This run uses the IHP SG13G2 PDK with a modified .lib file. The gates' delay, capacitance and power values were changed, so the results differ from those of the original IHP SG13G2. The other PDK files (.lef, .gds, wire RC) are unchanged.

==> src/rtl/countdown_timer_mmss.sv <==
// rtl/countdown_timer_mmss.sv - loadable BCD MM:SS countdown timer with alarm hold-off
// Optional build macro: TIMER_AUTO_RELOAD_EN (periodic reload on expiry instead of alarm).
module countdown_timer_mmss #(
    parameter int unsigned ALARM_TICKS = 8
) (
    input  logic       Clk,
    input  logic       Clr,
    input  logic       Tick,
    input  logic       LD,
    input  logic [7:0] LD_MIN,
    input  logic [7:0] LD_SEC,
    input  logic       Start,
    input  logic       Stop,
    output logic [7:0] MIN,
    output logic [7:0] SEC,
    output logic       RUNNING,
    output logic       ALARM,
    output logic       DONE,
    output logic       LOAD_ERR
);

    typedef enum logic [1:0] {IDLE, RUN, PAUSE, EXPIRED} state_t;

    state_t     state_q, state_nx;
    logic [7:0] min_q, sec_q, min_nx, sec_nx;
    logic [7:0] acnt_q, acnt_nx;
    logic       done_q, done_nx, lerr_q, lerr_nx;
    logic [7:0] dec_min, dec_sec;
    logic       b_s1, b_s10, b_m1;
    logic       ld_ok, is_zero, dec_zero;
`ifdef TIMER_AUTO_RELOAD_EN
    logic [7:0] rl_min_q, rl_sec_q, rl_min_nx, rl_sec_nx;
`endif

    assign ld_ok = (LD_MIN[7:4] <= 4'd9) && (LD_MIN[3:0] <= 4'd9) &&
                   (LD_SEC[7:4] <= 4'd5) && (LD_SEC[3:0] <= 4'd9);
    assign is_zero  = (min_q == 8'h00) && (sec_q == 8'h00);
    assign dec_zero = (dec_min == 8'h00) && (dec_sec == 8'h00);

    // Per-digit BCD borrow chain; only evaluated in RUN where the value is nonzero.
    always_comb begin
        b_s1  = (sec_q[3:0] == 4'd0);
        b_s10 = b_s1 && (sec_q[7:4] == 4'd0);
        b_m1  = b_s10 && (min_q[3:0] == 4'd0);
        dec_sec[3:0] = b_s1 ? 4'd9 : 4'(sec_q[3:0] - 4'd1);
        dec_sec[7:4] = !b_s1 ? sec_q[7:4] :
                       ((sec_q[7:4] == 4'd0) ? 4'd5 : 4'(sec_q[7:4] - 4'd1));
        dec_min[3:0] = !b_s10 ? min_q[3:0] :
                       ((min_q[3:0] == 4'd0) ? 4'd9 : 4'(min_q[3:0] - 4'd1));
        dec_min[7:4] = b_m1 ? 4'(min_q[7:4] - 4'd1) : min_q[7:4];
    end

    always_comb begin
        state_nx = state_q;
        min_nx   = min_q;
        sec_nx   = sec_q;
        acnt_nx  = acnt_q;
        done_nx  = 1'b0;
        lerr_nx  = 1'b0;
`ifdef TIMER_AUTO_RELOAD_EN
        rl_min_nx = rl_min_q;
        rl_sec_nx = rl_sec_q;
`endif
        case (state_q)
            IDLE, PAUSE: begin
                if (Stop) begin
                    state_nx = state_q;
                end else if (Start) begin
                    if (state_q == PAUSE || !is_zero)
                        state_nx = RUN;
                end else if (LD) begin
                    if (ld_ok) begin
                        min_nx   = LD_MIN;
                        sec_nx   = LD_SEC;
                        state_nx = IDLE;
`ifdef TIMER_AUTO_RELOAD_EN
                        rl_min_nx = LD_MIN;
                        rl_sec_nx = LD_SEC;
`endif
                    end else begin
                        lerr_nx = 1'b1;
                    end
                end
            end
            RUN: begin
                if (Stop) begin
                    state_nx = PAUSE;
                end else if (Tick) begin
                    min_nx = dec_min;
                    sec_nx = dec_sec;
                    if (dec_zero) begin
                        done_nx  = 1'b1;
                        state_nx = EXPIRED;
                        acnt_nx  = 8'd0;
`ifdef TIMER_AUTO_RELOAD_EN
                        if ((rl_min_q != 8'h00) || (rl_sec_q != 8'h00)) begin
                            min_nx   = rl_min_q;
                            sec_nx   = rl_sec_q;
                            state_nx = RUN;
                        end
`endif
                    end
                end
            end
            EXPIRED: begin
                if (Stop || Start) begin
                    state_nx = IDLE;
                    acnt_nx  = 8'd0;
                end else if (Tick) begin
                    if (acnt_q == 8'(ALARM_TICKS - 1)) begin
                        state_nx = IDLE;
                        acnt_nx  = 8'd0;
                    end else begin
                        acnt_nx = acnt_q + 8'd1;
                    end
                end
            end
            default: state_nx = IDLE;
        endcase
    end

    always_ff @(posedge Clk or negedge Clr) begin
        if (!Clr) begin
            state_q <= IDLE;
            min_q   <= 8'h00;
            sec_q   <= 8'h00;
            acnt_q  <= 8'd0;
            done_q  <= 1'b0;
            lerr_q  <= 1'b0;
        end else begin
            state_q <= state_nx;
            min_q   <= min_nx;
            sec_q   <= sec_nx;
            acnt_q  <= acnt_nx;
            done_q  <= done_nx;
            lerr_q  <= lerr_nx;
        end
    end

`ifdef TIMER_AUTO_RELOAD_EN
    always_ff @(posedge Clk or negedge Clr) begin
        if (!Clr) begin
            rl_min_q <= 8'h00;
            rl_sec_q <= 8'h00;
        end else begin
            rl_min_q <= rl_min_nx;
            rl_sec_q <= rl_sec_nx;
        end
    end
`endif

    assign MIN      = min_q;
    assign SEC      = sec_q;
    assign RUNNING  = (state_q == RUN);
    assign ALARM    = (state_q == EXPIRED);
    assign DONE     = done_q;
    assign LOAD_ERR = lerr_q;

endmodule

==> config.mk <==
export PLATFORM = ihp-sg13g2
export DESIGN_NAME = countdown_timer_mmss
export DESIGN_NICKNAME = d
export VERILOG_FILES = /design/src/rtl/countdown_timer_mmss.sv
export SDC_FILE = /design/constraint.sdc
export NUM_CORES = 1
export LEC_CHECK = 0
export ABC_AREA = 1
export BUFFER_PORTS_ARGS = -buffer_cell sg13g2_buf_2
export CAP_MARGIN = 10
export CORE_MARGIN = 22
export CORE_UTILIZATION = 61
export CTS_BUF_LIST = sg13g2_buf_4
export CTS_CLUSTER_DIAMETER = 30
export DETAILED_ROUTE_END_ITERATION = 7
export GPL_TIMING_DRIVEN = 0
export LIB_FILES = /design/modified/sg13g2_stdcell_typ_1p20V_25C.lib
export PLACE_DENSITY = 0.9
export SETUP_SLACK_MARGIN = 0.5
export SYNTH_ARGS = -nofsm -noshare
export SYNTH_HDL_FRONTEND = slang
export SYNTH_SLANG_ARGS = --single-unit
==> constraint.sdc <==
create_clock -name Clk -period 3.7 [get_ports Clk]
set_clock_uncertainty 0.1 [all_clocks]
set_input_delay 0.185 -clock Clk [delete_from_list [all_inputs] [get_ports Clk]]
set_output_delay 0.185 -clock Clk [all_outputs]
set_load 0.005 [all_outputs]
==> ihp-sg13g2_excerpts/config.mk <==
# From ihp-sg13g2/config.mk (excerpt)
# The design's config.mk overrides what is set with ?=.
export DONT_USE_CELLS += \
sg13g2_lgcp_1 \
sg13g2_sighold \
sg13g2_slgcp_1 \
sg13g2_dfrbp_2
export CORE_MARGIN ?= 17.5
export PLACE_DENSITY ?= 0.65
export MIN_ROUTING_LAYER    ?= Metal2
export MAX_ROUTING_LAYER    ?= Metal5
==> ihp-sg13g2_excerpts/tech.lef <==
# From ihp-sg13g2/lef/sg13g2_tech.lef (excerpt)
LAYER Metal1
  TYPE ROUTING ;
  DIRECTION HORIZONTAL ;
  PITCH 0.42 ;
  WIDTH 0.16 ;
END Metal1
LAYER Metal2
  TYPE ROUTING ;
  DIRECTION VERTICAL ;
  PITCH 0.48 ;
  WIDTH 0.20 ;
END Metal2
LAYER Metal3
  TYPE ROUTING ;
  DIRECTION HORIZONTAL ;
  PITCH 0.42 ;
  WIDTH 0.20 ;
END Metal3
LAYER Metal4
  TYPE ROUTING ;
  DIRECTION VERTICAL ;
  PITCH 0.48 ;
  WIDTH 0.20 ;
END Metal4
LAYER Metal5
  TYPE ROUTING ;
  DIRECTION HORIZONTAL ;
  PITCH 0.42 ;
  WIDTH 0.20 ;
END Metal5
# From ihp-sg13g2/lef/sg13g2_stdcell.lef (excerpt)
SITE CoreSite
  CLASS CORE ;
  SIZE 0.48 BY 3.78 ;
END CoreSite
==> ihp-sg13g2_excerpts/setRC.tcl <==
# From ihp-sg13g2/setRC.tcl (excerpt)
# kohm/um and pF/um, for estimates until the routed wires are extracted.
set_layer_rc -layer Metal2 -resistance 2.53519E-03 -capacitance 1.69121E-04
set_layer_rc -layer Metal3 -resistance 1.54329E-03 -capacitance 1.82832E-04
set_layer_rc -layer Metal4 -resistance 6.31424E-04 -capacitance 1.66454E-04
set_layer_rc -layer Metal5 -resistance 6.84051E-04 -capacitance 8.57431E-05
set_wire_rc -signal -resistance 2.07259E-03 -capacitance 1.73072E-04
set_wire_rc -clock -resistance 2.48603E-03 -capacitance 1.44812E-04
==> ihp-sg13g2_excerpts/modified/cells.lib <==
/* modified .lib: these are not the original PDK's values */
/* Excerpt of the modified library that the flow read. Cells: for some kinds of gate, the type with
   the most total area after synthesis of run 1. It also covers part of the worst setup path after
   layout of run 1. Some of that path's arcs have their delay table, with only the index points near
   the path's slews and loads. Further tables are examples, with their first few index points only.
   Other cells, attributes and tables are omitted. */
/* /design/modified/sg13g2_stdcell_typ_1p20V_25C.lib (modified) */
library (sg13g2_stdcell_typ_1p20V_25C) {
  delay_model : table_lookup;
  capacitive_load_unit (1,pf);
  leakage_power_unit : "1pW";
  time_unit : "1ns";
  voltage_unit : "1V";
  nom_voltage : 1.2;
  power_lut_template (POWER_7x7ds1) {
    variable_1 : input_transition_time;
    variable_2 : total_output_net_capacitance;
  }
  lu_table_template (TIMING_DELAY_7x7ds1) {
    variable_1 : input_net_transition;
    variable_2 : total_output_net_capacitance;
  }
  power_lut_template (passive_POWER_7x1ds1) {
    variable_1 : input_transition_time;
  }
  cell (sg13g2_a21oi_1) {
    area : 9.072;
    cell_leakage_power : 83.5682;
    pin (Y) {
      direction : "output";
      function : "!((A1*A2)+B1)";
      timing () {
        related_pin : "A1";
        timing_sense : negative_unate;
        timing_type : combinational;
        cell_rise (TIMING_DELAY_7x7ds1) {
          index_1 ("0.0186, 0.0966");
          index_2 ("0.001, 0.0234, 0.039");
          values ( \
            "0.0403428, 0.153685, 0.231113", \
            "0.0624771, 0.181599, 0.259392" \
          );
        }
      }
      internal_power () {
        related_pin : "B1";
        rise_power (POWER_7x7ds1) {
          index_1 ("0.0186, 0.0966");
          index_2 ("0.001, 0.0234");
          values ( \
            "0.00116853, 0.00140168", \
            "0.00113756, 0.00127201" \
          );
        }
      }
    }
    pin (A1) {
      direction : "input";
      capacitance : 0.00298378;
    }
    pin (A2) {
      direction : "input";
      capacitance : 0.003019;
    }
    pin (B1) {
      direction : "input";
      capacitance : 0.00284951;
    }
  }
  cell (sg13g2_and2_1) {
    area : 9.072;
    cell_leakage_power : 53.6679;
    pin (X) {
      direction : "output";
      function : "(A*B)";
      timing () {
        related_pin : "A";
        timing_sense : positive_unate;
        timing_type : combinational;
        cell_rise (TIMING_DELAY_7x7ds1) {
          index_1 ("0.0186, 0.0966");
          index_2 ("0.001, 0.0234");
          values ( \
            "0.0696124, 0.141836", \
            "0.103412, 0.176657" \
          );
        }
      }
    }
    pin (A) {
      direction : "input";
      capacitance : 0.00269511;
    }
    pin (B) {
      direction : "input";
      capacitance : 0.00268829;
    }
  }
  cell (sg13g2_buf_1) {
    area : 7.2576;
    cell_leakage_power : 41.9205;
    pin (X) {
      direction : "output";
      function : "A";
      timing () {
        related_pin : "A";
        timing_sense : positive_unate;
        timing_type : combinational;
        cell_rise (TIMING_DELAY_7x7ds1) {
          index_1 ("0.0186, 0.0966");
          index_2 ("0.001, 0.0234, 0.039");
          values ( \
            "0.0750484, 0.174126, 0.239925", \
            "0.125291, 0.225334, 0.291241" \
          );
        }
      }
    }
    pin (A) {
      direction : "input";
      capacitance : 0.00224076;
    }
  }
  cell (sg13g2_dfrbpq_1) {
    area : 48.9888;
    cell_leakage_power : 387.992;
    pin (Q) {
      direction : "output";
      function : "IQ";
      timing () {
        related_pin : "CLK";
        timing_sense : non_unate;
        timing_type : rising_edge;
        cell_fall (TIMING_DELAY_7x7ds1) {
          index_1 ("0.0186, 0.0966");
          index_2 ("0.001, 0.0234");
          values ( \
            "0.152742, 0.207027", \
            "0.189975, 0.244384" \
          );
        }
      }
    }
    pin (CLK) {
      direction : "input";
      capacitance : 0.0034621;
      internal_power () {
        rise_power (passive_POWER_7x1ds1) {
          index_1 ("0.0186, 0.0966, 0.174");
          values ( \
            "0.0082851, 0.00799537, 0.00801517" \
          );
        }
      }
    }
    pin (D) {
      direction : "input";
      capacitance : 0.00177452;
    }
    pin (RESET_B) {
      direction : "input";
      capacitance : 0.00635832;
    }
    ff (IQ,IQN) {
      clear : "RESET_B'";
      clocked_on : "CLK";
      next_state : "D";
    }
  }
  cell (sg13g2_inv_1) {
    area : 5.4432;
    cell_leakage_power : 25.2013;
    pin (Y) {
      direction : "output";
      function : "!(A)";
      timing () {
        related_pin : "A";
        timing_sense : negative_unate;
        timing_type : combinational;
        cell_fall (TIMING_DELAY_7x7ds1) {
          index_1 ("0.0966, 0.174, 0.3294");
          index_2 ("0.001, 0.0234, 0.039");
          values ( \
            "0.0333347, 0.098994, 0.130605", \
            "0.0423417, 0.127592, 0.164784", \
            "0.0537332, 0.170386, 0.218365" \
          );
        }
      }
    }
    pin (A) {
      direction : "input";
      capacitance : 0.00355564;
    }
  }
  cell (sg13g2_nand2_1) {
    area : 7.2576;
    cell_leakage_power : 35.7481;
    pin (Y) {
      direction : "output";
      function : "!(A*B)";
      internal_power () {
        related_pin : "B";
        rise_power (POWER_7x7ds1) {
          index_1 ("0.0186, 0.0966, 0.174");
          index_2 ("0.001, 0.0234, 0.039");
          values ( \
            "0.00161125, 0.00173311, 0.00171273", \
            "0.00148524, 0.00162067, 0.00162496", \
            "0.00158133, 0.00156973, 0.00160038" \
          );
        }
      }
    }
    pin (A) {
      direction : "input";
      capacitance : 0.00288593;
    }
    pin (B) {
      direction : "input";
      capacitance : 0.00297812;
    }
  }
  cell (sg13g2_nand3_1) {
    area : 9.072;
    pin (Y) {
      direction : "output";
      function : "!(A*B*C)";
      timing () {
        related_pin : "A";
        timing_sense : negative_unate;
        timing_type : combinational;
        cell_fall (TIMING_DELAY_7x7ds1) {
          index_1 ("0.0186, 0.0966, 0.174");
          index_2 ("0.001, 0.0234");
          values ( \
            "0.0373402, 0.153207", \
            "0.0590075, 0.184519", \
            "0.0727882, 0.21448" \
          );
        }
      }
    }
    pin (A) {
      direction : "input";
      capacitance : 0.00287977;
    }
    pin (B) {
      direction : "input";
      capacitance : 0.00300949;
    }
    pin (C) {
      direction : "input";
      capacitance : 0.00297917;
    }
  }
  cell (sg13g2_nor2_1) {
    area : 7.2576;
    cell_leakage_power : 38.974;
    pin (Y) {
      direction : "output";
      function : "!(A+B)";
    }
    pin (A) {
      direction : "input";
      capacitance : 0.00322312;
    }
    pin (B) {
      direction : "input";
      capacitance : 0.0030942;
    }
  }
  cell (sg13g2_nor3_2) {
    area : 16.3296;
    pin (Y) {
      direction : "output";
      function : "!(A+B+C)";
      timing () {
        related_pin : "C";
        timing_sense : negative_unate;
        timing_type : combinational;
        cell_rise (TIMING_DELAY_7x7ds1) {
          index_1 ("0.174, 0.3294, 0.6408");
          index_2 ("0.001, 0.0468, 0.078");
          values ( \
            "0.0728983, 0.2727, 0.392667", \
            "0.0899476, 0.324343, 0.44795", \
            "0.114586, 0.40882, 0.549556" \
          );
        }
      }
    }
    pin (A) {
      direction : "input";
      capacitance : 0.00610527;
    }
    pin (B) {
      direction : "input";
      capacitance : 0.00609691;
    }
    pin (C) {
      direction : "input";
      capacitance : 0.00590616;
    }
  }
  cell (sg13g2_o21ai_1) {
    area : 9.072;
    cell_leakage_power : 56.988;
    pin (Y) {
      direction : "output";
      function : "!((A1+A2)*B1)";
      timing () {
        related_pin : "A1";
        timing_sense : negative_unate;
        timing_type : combinational;
        cell_rise (TIMING_DELAY_7x7ds1) {
          index_1 ("0.0186, 0.0966");
          index_2 ("0.001, 0.0234");
          values ( \
            "0.0955833, 0.319787", \
            "0.136348, 0.366126" \
          );
        }
      }
    }
    pin (A1) {
      direction : "input";
      capacitance : 0.0028321;
    }
    pin (A2) {
      direction : "input";
      capacitance : 0.0028061;
    }
    pin (B1) {
      direction : "input";
      capacitance : 0.00269609;
    }
  }
  cell (sg13g2_xnor2_1) {
    area : 14.5152;
    cell_leakage_power : 112.965;
    pin (Y) {
      direction : "output";
      function : "!(A^B)";
      timing () {
        related_pin : "A";
        timing_sense : non_unate;
        timing_type : combinational;
        cell_rise (TIMING_DELAY_7x7ds1) {
          index_1 ("0.0186, 0.0966");
          index_2 ("0.001, 0.0234");
          values ( \
            "0.0756106, 0.259117", \
            "0.113894, 0.30383" \
          );
        }
      }
    }
    pin (A) {
      direction : "input";
      capacitance : 0.00494718;
    }
    pin (B) {
      direction : "input";
      capacitance : 0.00447771;
    }
  }
}
The following results are with the modified .lib, not the original.
# ---- Yosys cells after proc, flatten, opt, wreduce, memory -nomap -nowiden
# Index checks and enable logic that the tools add are counted.
dict set report totals {
  regBits 28
  input_bits 22
  elab_cells 105
}
dict set report classes {
  addsub 5
  magnitude_cmp 4
  eq_ne 18
  muxes 48
  n_reduce_logical 24
}
# operator count
set op_table {}
lappend op_table {{8-bit 2-to-1 mux} 18}
lappend op_table {{8-bit case mux with 2 select lines} 3}
lappend op_table {{8-bit zero test} 4}
lappend op_table {{4-bit 2-to-1 mux} 6}
lappend op_table {{2-bit 2-to-1 mux} 11}
lappend op_table {{4-bit by 1-bit subtractor with 4-bit output (second input constant)} 4}
lappend op_table {{4-bit less-or-equal comparator (second input constant)} 3}
lappend op_table {{4-bit zero test} 3}
lappend op_table {{2-bit inequality test (second input constant)} 6}
lappend op_table {{3-bit inequality test (second input constant)} 4}
lappend op_table {{1-bit 2-to-1 mux} 9}
lappend op_table {{8-bit by 1-bit adder with 8-bit output (second input constant)} 1}
lappend op_table {{8-bit by 3-bit == test with 1-bit output (second input constant)} 1}
lappend op_table {{8-bit AND reduction} 1}
lappend op_table {{1-bit logical AND} 7}
lappend op_table {{7-bit AND reduction} 1}
lappend op_table {{3-bit by 2-bit inequality test with 1-bit output (second input constant)} 2}
lappend op_table {{2-bit case mux with 3 select lines} 1}
lappend op_table {{5-bit AND reduction} 1}
lappend op_table {{2-bit == test (second input constant)} 2}
lappend op_table {{4-bit by 3-bit less-or-equal comparator with 1-bit output (second input constant)} 1}
lappend op_table {{2-bit nonzero test} 2}
lappend op_table {{3-bit by 1-bit inequality test with 1-bit output (second input constant)} 1}
lappend op_table {{2-bit by 1-bit == test with 1-bit output (second input constant)} 1}
lappend op_table {{other kinds (5)} 6}

# ---- Longest topological paths before layout
# Gate-level depths: netlist of run 1.
dict set report logic_depth {
  word_depth 10
  mapped_depth 15
}

# ---- Worst setup path after synthesis of run 1
# No wires, ideal clock.
dict set report synth_path {
  kind {reg-to-reg}
  from {reg sec_q[0] (netlist: SEC[0])}
  to {reg acnt_q[0]}
  setup_time_ps 117
  t_arrival_ps 1226
  required_ps 3483
  slack_ps 2257
  stages_incl_launch_ff 15
  path_cell_list {dfrbpq_1 nor2_2 nand3_1 nor3_2 nand4_1 nor2b_2 nand3_1 nand2_1 nand2_2 nor2_2 nand3_1 nand2_2 nand2_2 nand2_1 nand2_1}
}
dict set report synth_via {
  elab_chain_cells 8
  elab_cells_between_ends 13
}
# item line_no
set synth_lines {}
lappend synth_lines {{start, declared} 25} ;# logic [7:0] min_q, sec_q, min_nx, sec_nx;
lappend synth_lines {{start signal, assigned} 133} ;# sec_q <= sec_nx;
lappend synth_lines {{branches (longest 5 deep; another with 4-bit by 1-bit subtractor with 4-bit output)} n/a}
lappend synth_lines {{1-bit logical AND (*)} 38} ;# assign dec_zero = (dec_min == 8'h00) && (dec_sec == 8'h00);
lappend synth_lines {{2-bit by 1-bit inequality test with 1-bit output (no line) (*)} n/a}
lappend synth_lines {{5-bit AND reduction (no line) (*)} n/a}
lappend synth_lines {{end signal, assigned} 134} ;# acnt_q <= acnt_nx;
lappend synth_lines {{end, declared} 26} ;# logic [7:0] acnt_q, acnt_nx;
# Mark *: on every way between the ends.
# A chain may end at the register's enable or synchronous reset.

# ---- Worst setup path in the final report of run 1
# Same ends and word-level chain as after synthesis.

# ---- Cells and area after synthesis of run 1, for the excerpt's cell types
# cell count area_um2
set synth_cells_by_type {}
lappend synth_cells_by_type {dfrbpq_1 28 1371.7}
lappend synth_cells_by_type {nand2_1 59 428.2}
lappend synth_cells_by_type {nand3_1 21 190.5}
lappend synth_cells_by_type {a21oi_1 20 181.4}
lappend synth_cells_by_type {inv_1 32 174.2}
lappend synth_cells_by_type {o21ai_1 16 145.2}
lappend synth_cells_by_type {nor2_1 17 123.4}
lappend synth_cells_by_type {nor3_2 2 32.7}
lappend synth_cells_by_type {buf_1 4 29.0}
lappend synth_cells_by_type {xnor2_1 1 14.5}
lappend synth_cells_by_type {and2_1 1 9.1}
lappend synth_cells_by_type {{other types (14)} 54 573.0}
lappend synth_cells_by_type {{all cells} 255 3272.9}

# ---- Cell delays on the worst setup path of the routed design of run 1
# Extracted parasitics: loads include the wires, and delays are computed at the effective capacitance, not at the whole load.
dict set report layout_launch {
  kind {reg-to-reg}
  launch_clk_at_ns 0.3217
}
# cell pins edge_in_out wire_delay_in_ns input_transition_ns load_cap_pF cell_delay_ns
set layout_arcs {}
lappend layout_arcs {dfrbpq_1 CLK->Q rise->fall 0.0000 0.0772 0.0197 0.2260}
lappend layout_arcs {nor2_2 A->Y fall->rise 0.0002 0.0676 0.0289 0.1229}
lappend layout_arcs {nand4_1 A->Y rise->fall 0.0004 0.1176 0.0196 0.2091}
lappend layout_arcs {nor3_2 C->Y fall->rise 0.0003 0.2094 0.0139 0.1354}
lappend layout_arcs {inv_1 A->Y rise->fall 0.0002 0.1232 0.0187 0.0934}
lappend layout_arcs {nand2_1 A->Y fall->rise 0.0002 0.0737 0.0066 0.0488}
lappend layout_arcs {nand2_1 A->Y rise->fall 0.0001 0.0388 0.0102 0.0651}
lappend layout_arcs {nor2_1 A->Y fall->rise 0.0001 0.0596 0.0044 0.0653}
lappend layout_arcs {nand4_1 A->Y rise->fall 0.0000 0.0528 0.0100 0.1205}
lappend layout_arcs {nor2_2 A->Y fall->rise 0.0002 0.1224 0.0047 0.0692}
lappend layout_arcs {nand3_1 A->Y rise->fall 0.0001 0.0411 0.0170 0.1281}
lappend layout_arcs {nand2_2 A->Y fall->rise 0.0002 0.1354 0.0078 0.0499}
lappend layout_arcs {buf_1 A->X rise->rise 0.0001 0.0527 0.0388 0.2613}
lappend layout_arcs {nand2_2 A->Y rise->fall 0.0002 0.2464 0.0369 0.1668}
lappend layout_arcs {nand2_1 A->Y fall->rise 0.0002 0.1403 0.0035 0.0515}
lappend layout_arcs {nand2_1 A->Y rise->fall 0.0000 0.0399 0.0055 0.0477}
dict set report layout_path_end {
  t_arrival_ns 2.1854
  required_ns 3.8187
  slack_ns 1.6333
}

The following results are with the modified .lib, not the original.
==> out/metrics.cfg, run 1 <==
[yosys]
ys_seq_area_share_pct=41.9
ys_ff_latch=28
synthCells=255
ys_warn_count=1
synth_top_area_cell=dfrbpq_1
syn_avg_cell_area_um2=12.8
synth.area.top_cells=dfrbpq_1 42%, nand2_1 13%, nand3_1 5.8%
synth_flop_cell=dfrbpq_1
synth_cell_types=25
post-synth-top-area-fraction_pct=41.9
syn-cell-area_um2=3270
yosysMostFrequentCell=nand2_1
synth_fp_nets=277
synthTopCellsByCount=59 x nand2_1, 32 x inv_1, 28 x dfrbpq_1, 21 x nand3_1, 20 x a21oi_1

[sta]
min_period_over_period_pct=55.9
fin_crit_ps=2070
max_freq_mhz=484
relSlewSlack_pct=82.3
setup_violations=0
drv_fanout=0
tightest_slew_ps=444
maxSlewViolCount=0
whs_ps=17.9
grt_setup_unrepaired=false
fin_tns_setup_ps=0
hold_violations=0
timing.final.ws_setup_ps=1630

[cells_and_area]
nNetsFinal=347
final-seq-area_um2=1370
area_growth_pct=21.0
multi_input_area_um2=1660
drive_gt1_share_pct=18.0
antennaDiodeCount=0
nFillCells=254

[grt]
grt_overflow_total=0
grt_pass1_wl_um=11900
grt_pass1_vias=1925
antenna_found_initial=0
grt_max_degree=9
grt_usage_pct=7.71

[floorplan]
floorplan.rows=19
die_h_um=117
start_util_pct=62.5
boundaryPins=42
dieWidth_um=117
dieArea_um2=13700
core_um2=5240
taps=0

[place]
place_ws_ps=1710
hpwl_um=5800
gp_congestion=0.524
io_buffers=41

[detailed_routing]
drt_iter0_markers=103
routed-via-count=1953
vias_per_cell=6.05
drc=0
ant_nets=0
drt_wl_total_um=7420
firstDrtPassIters=4
wire_per_inst_um=23.0

[cts]
cts_tree=done
clockBufferDepth=2
post_cts_resized=0
cts_sinks=28
path_clk_slew_ps=80
cts_buffers=5
h-tree-depth=2
root_buffer=buf_4
clk_latency_ps=330

[critical_path]
path_class=reg2reg
cp-start-kind=register
critPathMaxFanout=8
critPathRequiredTime_ps=3820
crit_arrival_ps=2190
endpoint_kind=register

[power]
power_density_nw_per_um2=228
peakVddDrop_mv=3.25
pwr-share-seq_pct=50.4
switching_share_pct=39.6
clkPwrFrac_pct=11.5
internal_power_uw=546
p_sw_uw=358
p_comb_share_pct=38.1
power_leakage_uw=0.0463

[hold_path]
holdCritPathClass=in2reg

[job]
drv_cap=0

[status]
outcome=finished, final reports clean

## final cells by class
cell class / count / area share, %
Buffer: 7 / 1.70
Clock buffer: 5 / 1.83
Sequential cell: 28 / 34.6
Timing Repair Buffer: 63 / 15.5
Multi-Input combinational cell: 188 / 41.9
Inverter: 32 / 4.40
## worst max-delay path, cell delays in order, from the launching register on
cell	delay [ps]
dfrbpq_1	230
nor2_2	120
nand4_1	210
nor3_2	140
inv_1	90
nand2_1	50
nand2_1	70
nor2_1	70
nand4_1	120
nor2_2	70
nand3_1	130
nand2_2	50
buf_1	260
nand2_2	170
nand2_1	50
nand2_1	50
## path summary, 6_finish.rpt
check                            endpoint  slack (ps)  startpoint  cells past startpoint
worst max-delay path            acnt_q[0]        1630      SEC[0]                     15
worst max register to register  acnt_q[0]        1630      SEC[0]                     15
worst min register to register  acnt_q[1]         200   acnt_q[1]                      2
worst min-delay path               SEC[4]          20   LD_SEC[4]                      4
max in group asynchronous        LOAD_ERR        2760         Clr                      3
min in group asynchronous       acnt_q[3]         580         Clr                      3
## cells in the final DEF, fill, tap and decap left out, types with 2 or more instances in the layout
cell type,count
nand2_1,59
buf_2,42
inv_1,32
dfrbpq_1,28
nand3_1,21
a21oi_1,20
nor2_1,17
buf_1,17
o21ai_1,16
nor3_1,10
dlygate4sd3_1,9
nand4_1,8
a22oi_1,8
buf_4,7
nand2b_1,5
nor2b_1,5
a21o_1,5
nor2_2,3
nand2_2,3
nor3_2,2
## logic make-up (layout without fill, tap and decap cells)
kind of cell | count (synthesis) | in the layout | synth area share (%)
AO/OA/AOI/OAI | 50 | 50 | 15.0
XOR/XNOR | 1 | 1 | 0.443
AND/OR/NAND/NOR | 137 | 137 | 35.3
buffers and inverters | 39 | 107 | 7.37
flip-flops | 28 | 28 | 41.9
## per-layer routing
layer | up-vias | wire, µm | share of wire [%] | GRT usage (%)
Metal5 | - | 0 | 0 | 0
Metal4 | 0 | 472 | 6.4 | 0.346
Metal3 | 78 | 3200 | 43 | 11.4
Metal2 | 863 | 3750 | 51 | 20.3
Metal1 | 1012 | - | - | -
## power groups by stage
stage	clock [µW]	combinational [µW]	sequential [µW]
final	104	344	456
after global routing	118	392	467
after CTS	107	343	455
after detailed placement	0	336	463
after global placement	0	318	459
after floorplan	0	198	451
## registers in the layout (all words and copies together) (netlist names)
| register | cells |
|---|---|
| DONE | 1 |
| LOAD_ERR | 1 |
| MIN | 8 |
| SEC | 8 |
| acnt_q | 8 |
| state_q | 2 |
## metrics by stage
step / utilization, % / cell area [µm²] / power [µW] / std cells
6_report: 75.6 / 3960 / 904 / 323
5_1_grt: 75.6 / 3960 / 976 / 323
4_1_cts: 75.2 / 3940 / 905 / 322
3_5_place_dp: 71.4 / 3740 / 799 / 309
3_3_place_gp: 69.6 / 3650 / 777 / 296
2_1_floorplan: - / 3270 / 650 / 255
## what timing repair did
item | 4_1_cts | 5_1_grt
setup buffers | 0 | 0
hold endpoints to repair | 7 | 1
hold buffers | 8 | 1
Power figures use the tool's default switching activity.
==> run 2, diff against run 1 <==
--- a/config.mk
+++ b/config.mk
@@ -9,13 +9,13 @@
 export BUFFER_PORTS_ARGS = -buffer_cell sg13g2_buf_2
 export CAP_MARGIN = 10
 export CORE_MARGIN = 22
-export CORE_UTILIZATION = 61
+export CORE_UTILIZATION = 57
 export CTS_BUF_LIST = sg13g2_buf_4
 export CTS_CLUSTER_DIAMETER = 30
 export DETAILED_ROUTE_END_ITERATION = 7
 export GPL_TIMING_DRIVEN = 0
 export LIB_FILES = /design/modified/sg13g2_stdcell_typ_1p20V_25C.lib
-export PLACE_DENSITY = 0.9
+export PLACE_DENSITY = 0.84
 export SETUP_SLACK_MARGIN = 0.5
 export SYNTH_ARGS = -nofsm -noshare
 export SYNTH_HDL_FRONTEND = slang
==> constraint.sdc (replaced) <==
create_clock -name Clk -period 2.1 [get_ports Clk]
set_clock_uncertainty 0.1 [all_clocks]
set_input_delay 0.105 -clock Clk [delete_from_list [all_inputs] [get_ports Clk]]
set_output_delay 0.105 -clock Clk [all_outputs]
set_load 0.005 [all_outputs]
The following results are with the modified .lib, not the original.
==> run 2 against run 1 <==
Net effect: flip-flop and latch count unchanged; non-clock buffer count increased by 39; first-iteration DRC count grew 120%; die area up 4.4%; total power is 110% higher; sequential share of layout area fell by 4.3 points; final area is 15% higher; routed wire length grew 35%; global-route usage rose by 1.3 points; maximum frequency rose by 8.5%; critical path depth rose by 1; sequential power up 80%; largest cell class unchanged; largest power group is now combinational cells.
==> out/metrics.cfg, run 2 (synthesis results as in run 1) <==
[sta]
relSlewSlack_pct=81.6
hold_violations=0
drv_fanout=0
fin_tns_setup_ps=0
maxSlewViolCount=0
min_period_over_period_pct=90.7
max_freq_mhz=525
grt_setup_unrepaired=true
setup_violations=0
tightest_slew_ps=461
timing.final.ws_setup_ps=194
whs_ps=4.57
fin_crit_ps=1910

[cts]
path_clk_slew_ps=100
clk_latency_ps=340
cts_buffers=5
h-tree-depth=2
cts_tree=done
cts_sinks=28
root_buffer=buf_4
clockBufferDepth=2

[cells_and_area]
nNetsFinal=386
antennaDiodeCount=0
final_common_cell=buf_2
area_growth_pct=39.4
utilization_pct=84.3
drive_gt1_share_pct=28.5
layout_common_cells=46 x buf_2, 41 x nand2_1, 36 x buf_1
nFillCells=192

[grt]
antenna_found_initial=0
grt_max_degree=9
grt_usage_pct=8.98
grt_overflow_total=0
grt_pass1_vias=2132
grt_pass1_wl_um=14000

[power]
p_comb_share_pct=45.4
power_density_nw_per_um2=407
clkPwrFrac_pct=10.5
internal_power_uw=1060
pwr-share-seq_pct=44.2
p_sw_uw=793
switching_share_pct=42.7
power_leakage_uw=0.0440
peakVddDrop_mv=3.26
p_total_uw=1860

[hold_path]
holdCritPathClass=in2reg

[place]
hpwl_um=5720
io_buffers=41
gp_congestion=0.519
place_ws_ps=134

[detailed_routing]
drt_wl_total_um=10000
drt_iter0_markers=225
drc=0
routed-via-count=2423
wl_metal3_um=3900
wl_metal4_um=1540
wire_per_inst_um=27.6
drt-metal2-wl_um=4540
vias_per_cell=6.69
firstDrtPassIters=4
ant_nets=0

[critical_path]
cp-start-kind=register
endpoint_kind=register
critPathMaxFanout=8
r2r_slack_ps=190
critPathRequiredTime_ps=2220
crit_arrival_ps=2020
path_class=reg2reg

[floorplan]
boundaryPins=42
taps=0
dieArea_um2=14300
dieWidth_um=120
die_h_um=120
floorplan.rows=19
start_util_pct=60.5
core_um2=5410

[job]
drv_cap=0

[status]
outcome=finished, final reports clean

==> run 2: layer usage <==
layer   share of wire (%)  global-route usage (%)  vias up
Metal1                  -                       -     1085
Metal2                 45                    24.3     1100
Metal3                 39                    12.2      234
Metal4                 15                    1.14        4
Metal5               0.12                       0        -
==> run 2: layout make-up <==
class                           count  area, µm²  area share [%]
Clock buffer                        5       72.6            1.59
Multi-Input combinational cell    188       1760            38.6
Inverter                           32        178            3.90
Timing Repair Buffer              102       1070            23.4
Buffer                              7       98.0            2.15
Sequential cell                    28       1380            30.3
==> run 2: final timing paths <==
| path | startpoint | to | depth (start not counted) |
|---|---|---|---|
| max in group asynchronous | Clr | acnt_q[2] | 3 |
| worst min register to register | acnt_q[1] | acnt_q[1] | 2 |
| worst max-delay path | SEC[2] | acnt_q[4] | 16 |
| worst min-delay path | LD_MIN[4] | MIN[4] | 4 |
| worst max register to register | SEC[2] | acnt_q[4] | 16 |
| min in group asynchronous | Clr | SEC[6] | 2 |
==> run 2: critical path, stage by stage, from the launching register on <==
cell and delay, ps:
dfrbpq_2 210, nor2_2 90, nand4_1 200, buf_1 190
nand2_2 40, nand2_2 50, nor2b_2 50, nand2_2 50
nor2_2 50, nand4_1 110, nor2_2 70, nand3_1 110
nand2_2 60, buf_8 150, nand2_2 140, nand2_1 60
nand2_1 50
==> run 2: what timing repair did <==
item	4_1_cts	5_1_grt
hold buffers	18	3
gates resized for setup	22	34
pin swaps	10	14
setup buffers	26	5
endpoints found under the setup margin	24	26
endpoints found under the hold margin	15	3
==> run 2: stage by stage <==
step	std cells	instance area (µm²)
global placement	296	3650
finish	362	4560
detailed placement	308	3730
CTS	357	4370
floorplan	255	3270
global route	362	4560
==> run 2: power groups by stage <==
stage	clock, µW	sequential, µW	combinational, µW
2_1_floorplan	0	795	349
3_3_place_gp	0	809	564
3_5_place_dp	0	814	599
4_1_cts	188	798	711
5_1_grt	212	830	916
6_report	194	820	843
==> run 3, diff against run 2 <==
--- a/config.mk
+++ b/config.mk
@@ -15,6 +15,7 @@
 export DETAILED_ROUTE_END_ITERATION = 7
 export GPL_TIMING_DRIVEN = 0
 export LIB_FILES = /design/modified/sg13g2_stdcell_typ_1p20V_25C.lib
+export MAX_ROUTING_LAYER = Metal4
 export PLACE_DENSITY = 0.84
 export SETUP_SLACK_MARGIN = 0.5
 export SYNTH_ARGS = -nofsm -noshare
The following results are with the modified .lib, not the original.
==> run 3 against run 2 <==
Net effect: setup slack worse by 15 ps; cell count stayed put; maximum frequency is 0.80% lower; sequential power is 0.6% lower; total power is 1.7% lower; combinational power is 2.6% lower; critical endpoint unchanged; largest power group unchanged.
==> out/metrics.cfg, run 3 (synthesis results as in run 1) <==
[detailed_routing]
wl_metal3_um=3860
drt_iter0_markers=243
wl_metal4_um=1150
drt_wl_total_um=9650
top_layer=Metal4
routed-via-count=2358
vias_per_cell=6.51
drt-metal2-wl_um=4630
ant_nets=0
firstDrtPassIters=4
wire_per_inst_um=26.7
drc=0

[hold_path]
hold_depth=4
holdCritPathClass=in2reg
hp-start=LD_MIN[4]
min_to=MIN[4]

[cts]
h-tree-depth=2
path_clk_slew_ps=90
cts_sinks=28
cts_buffers=5
clockBufferDepth=2
clk_latency_ps=330
cts_tree=done
root_buffer=buf_4

[place]
hpwl_um=5720
io_buffers=41
dpl_cell_area_um2=3730
gp_congestion=0.647

[cells_and_area]
area_growth_pct=38.6
nNetsFinal=386
final_common_cell=buf_2
drive_gt1_share_pct=27.1
postLayoutCellArea_um2=4540
multi_input_area_um2=1750
final-seq-area_um2=1380
antennaDiodeCount=0
nFillCells=208
layout_common_cells=45 x buf_2, 44 x nand2_1, 37 x buf_1

[sta]
max_freq_mhz=521
tightest_slew_ps=460
drv_fanout=0
hold_violations=0
setup_violations=0
fin_tns_setup_ps=0
maxSlewViolCount=0
min_period_over_period_pct=91.5
whs_ps=6.03
fin_crit_ps=1920
grt_setup_unrepaired=true
relSlewSlack_pct=81.6

[floorplan]
dieWidth_um=120
floorplan.rows=19
taps=0
dieArea_um2=14300
die_h_um=120
start_util_pct=60.5
core_um2=5410
boundaryPins=42

[power]
p_comb_share_pct=44.9
clkPwrFrac_pct=10.4
pwr-share-seq_pct=44.6
peakVddDrop_mv=3.11
switching_share_pct=42.2
power_density_nw_per_um2=403
power_leakage_uw=0.0431
p_sw_uw=771
internal_power_uw=1060

[grt]
grt_max_degree=9
grt_pass1_vias=2145
grt_usage_pct=12.5
antenna_found_initial=0
grt_pass1_wl_um=14000
grt_overflow_total=0

[status]
outcome=finished, final reports clean

[critical_path]
worst-r2r-cell-count=16
path_class=reg2reg
r2r_slack_ps=180
cp-start-kind=register
crit_arrival_ps=2040
endpoint_kind=register
critPathMaxFanout=8
r2r_start=SEC[2]
r2r_end=acnt_q[4]
critPathRequiredTime_ps=2220

[job]
drv_cap=0

[run 3: power by group through the flow]
stage	Sequential, µW	Clock, µW	Combinational [µW]
floorplan	795	0	349
global placement	809	0	564
detailed placement	814	0	599
CTS	798	188	711
global route	825	208	895
finish	815	190	821
[run 3: what timing repair did]
| action | CTS | global route |
|---|---|---|
| resized for setup | 22 | 28 |
| endpoints found under the hold margin | 15 | 3 |
| hold buffers | 18 | 3 |
| setup endpoints to repair | 24 | 26 |
| pin swaps | 10 | 15 |
| setup buffers | 26 | 5 |
[run 3: metrics by stage]
| step | setup WS (ps) | power [µW] | utilization [%] | std cells |
|---|---|---|---|---|
| after floorplan | 657 | 1140 | - | 255 |
| final | 179 | 1830 | 83.8 | 362 |
| after detailed placement | 134 | 1410 | 69.0 | 308 |
| after global placement | 396 | 1370 | 67.3 | 296 |
| after global routing | 96.3 | 1930 | 83.8 | 362 |
| after CTS | 384 | 1700 | 80.7 | 357 |
[run 3: per-layer routing]
| layer | up-vias | GRT usage, % |
|---|---|---|
| Metal1 | 1087 | - |
| Metal2 | 1080 | 24.3 |
| Metal3 | 191 | 12.2 |
| Metal4 | 0 | 1.04 |
| Metal5 | - | - |
[run 3: area by class of cell]
type	count	area share (%)
multi-input combinational	188	38.5
sequential	28	30.5
timing repair buffer	102	23.3
inverter	32	3.92
buffer	7	2.16
clock buffer	5	1.60
[run 3: worst max-delay path: stages, from the launching register on]
cell	delay, ps
dfrbpq_2	210
nor2_2	90
nand4_1	230
buf_1	210
nand2_2	40
nand2_2	50
nor2b_2	60
nand2_2	50
nor2_2	50
nand4_1	110
nor2_2	60
nand3_1	110
nand2_2	60
buf_8	140
nand2_2	140
nand2_1	50
nand2_1	40
[run 3: how the worst max path moves through the flow]
stage / endpoint / cells past startpoint / start / slack (ps)
2_1_floorplan: acnt_q[0] / 14 / SEC[0] / 660
3_3_place_gp: acnt_q[6] / 14 / SEC[0] / 400
3_5_place_dp: acnt_q[7] / 15 / SEC[0] / 130
4_1_cts: acnt_q[7] / 13 / SEC[1] / 380
5_1_grt: acnt_q[4] / 16 / SEC[2] / 100
6_report: acnt_q[4] / 16 / SEC[2] / 180
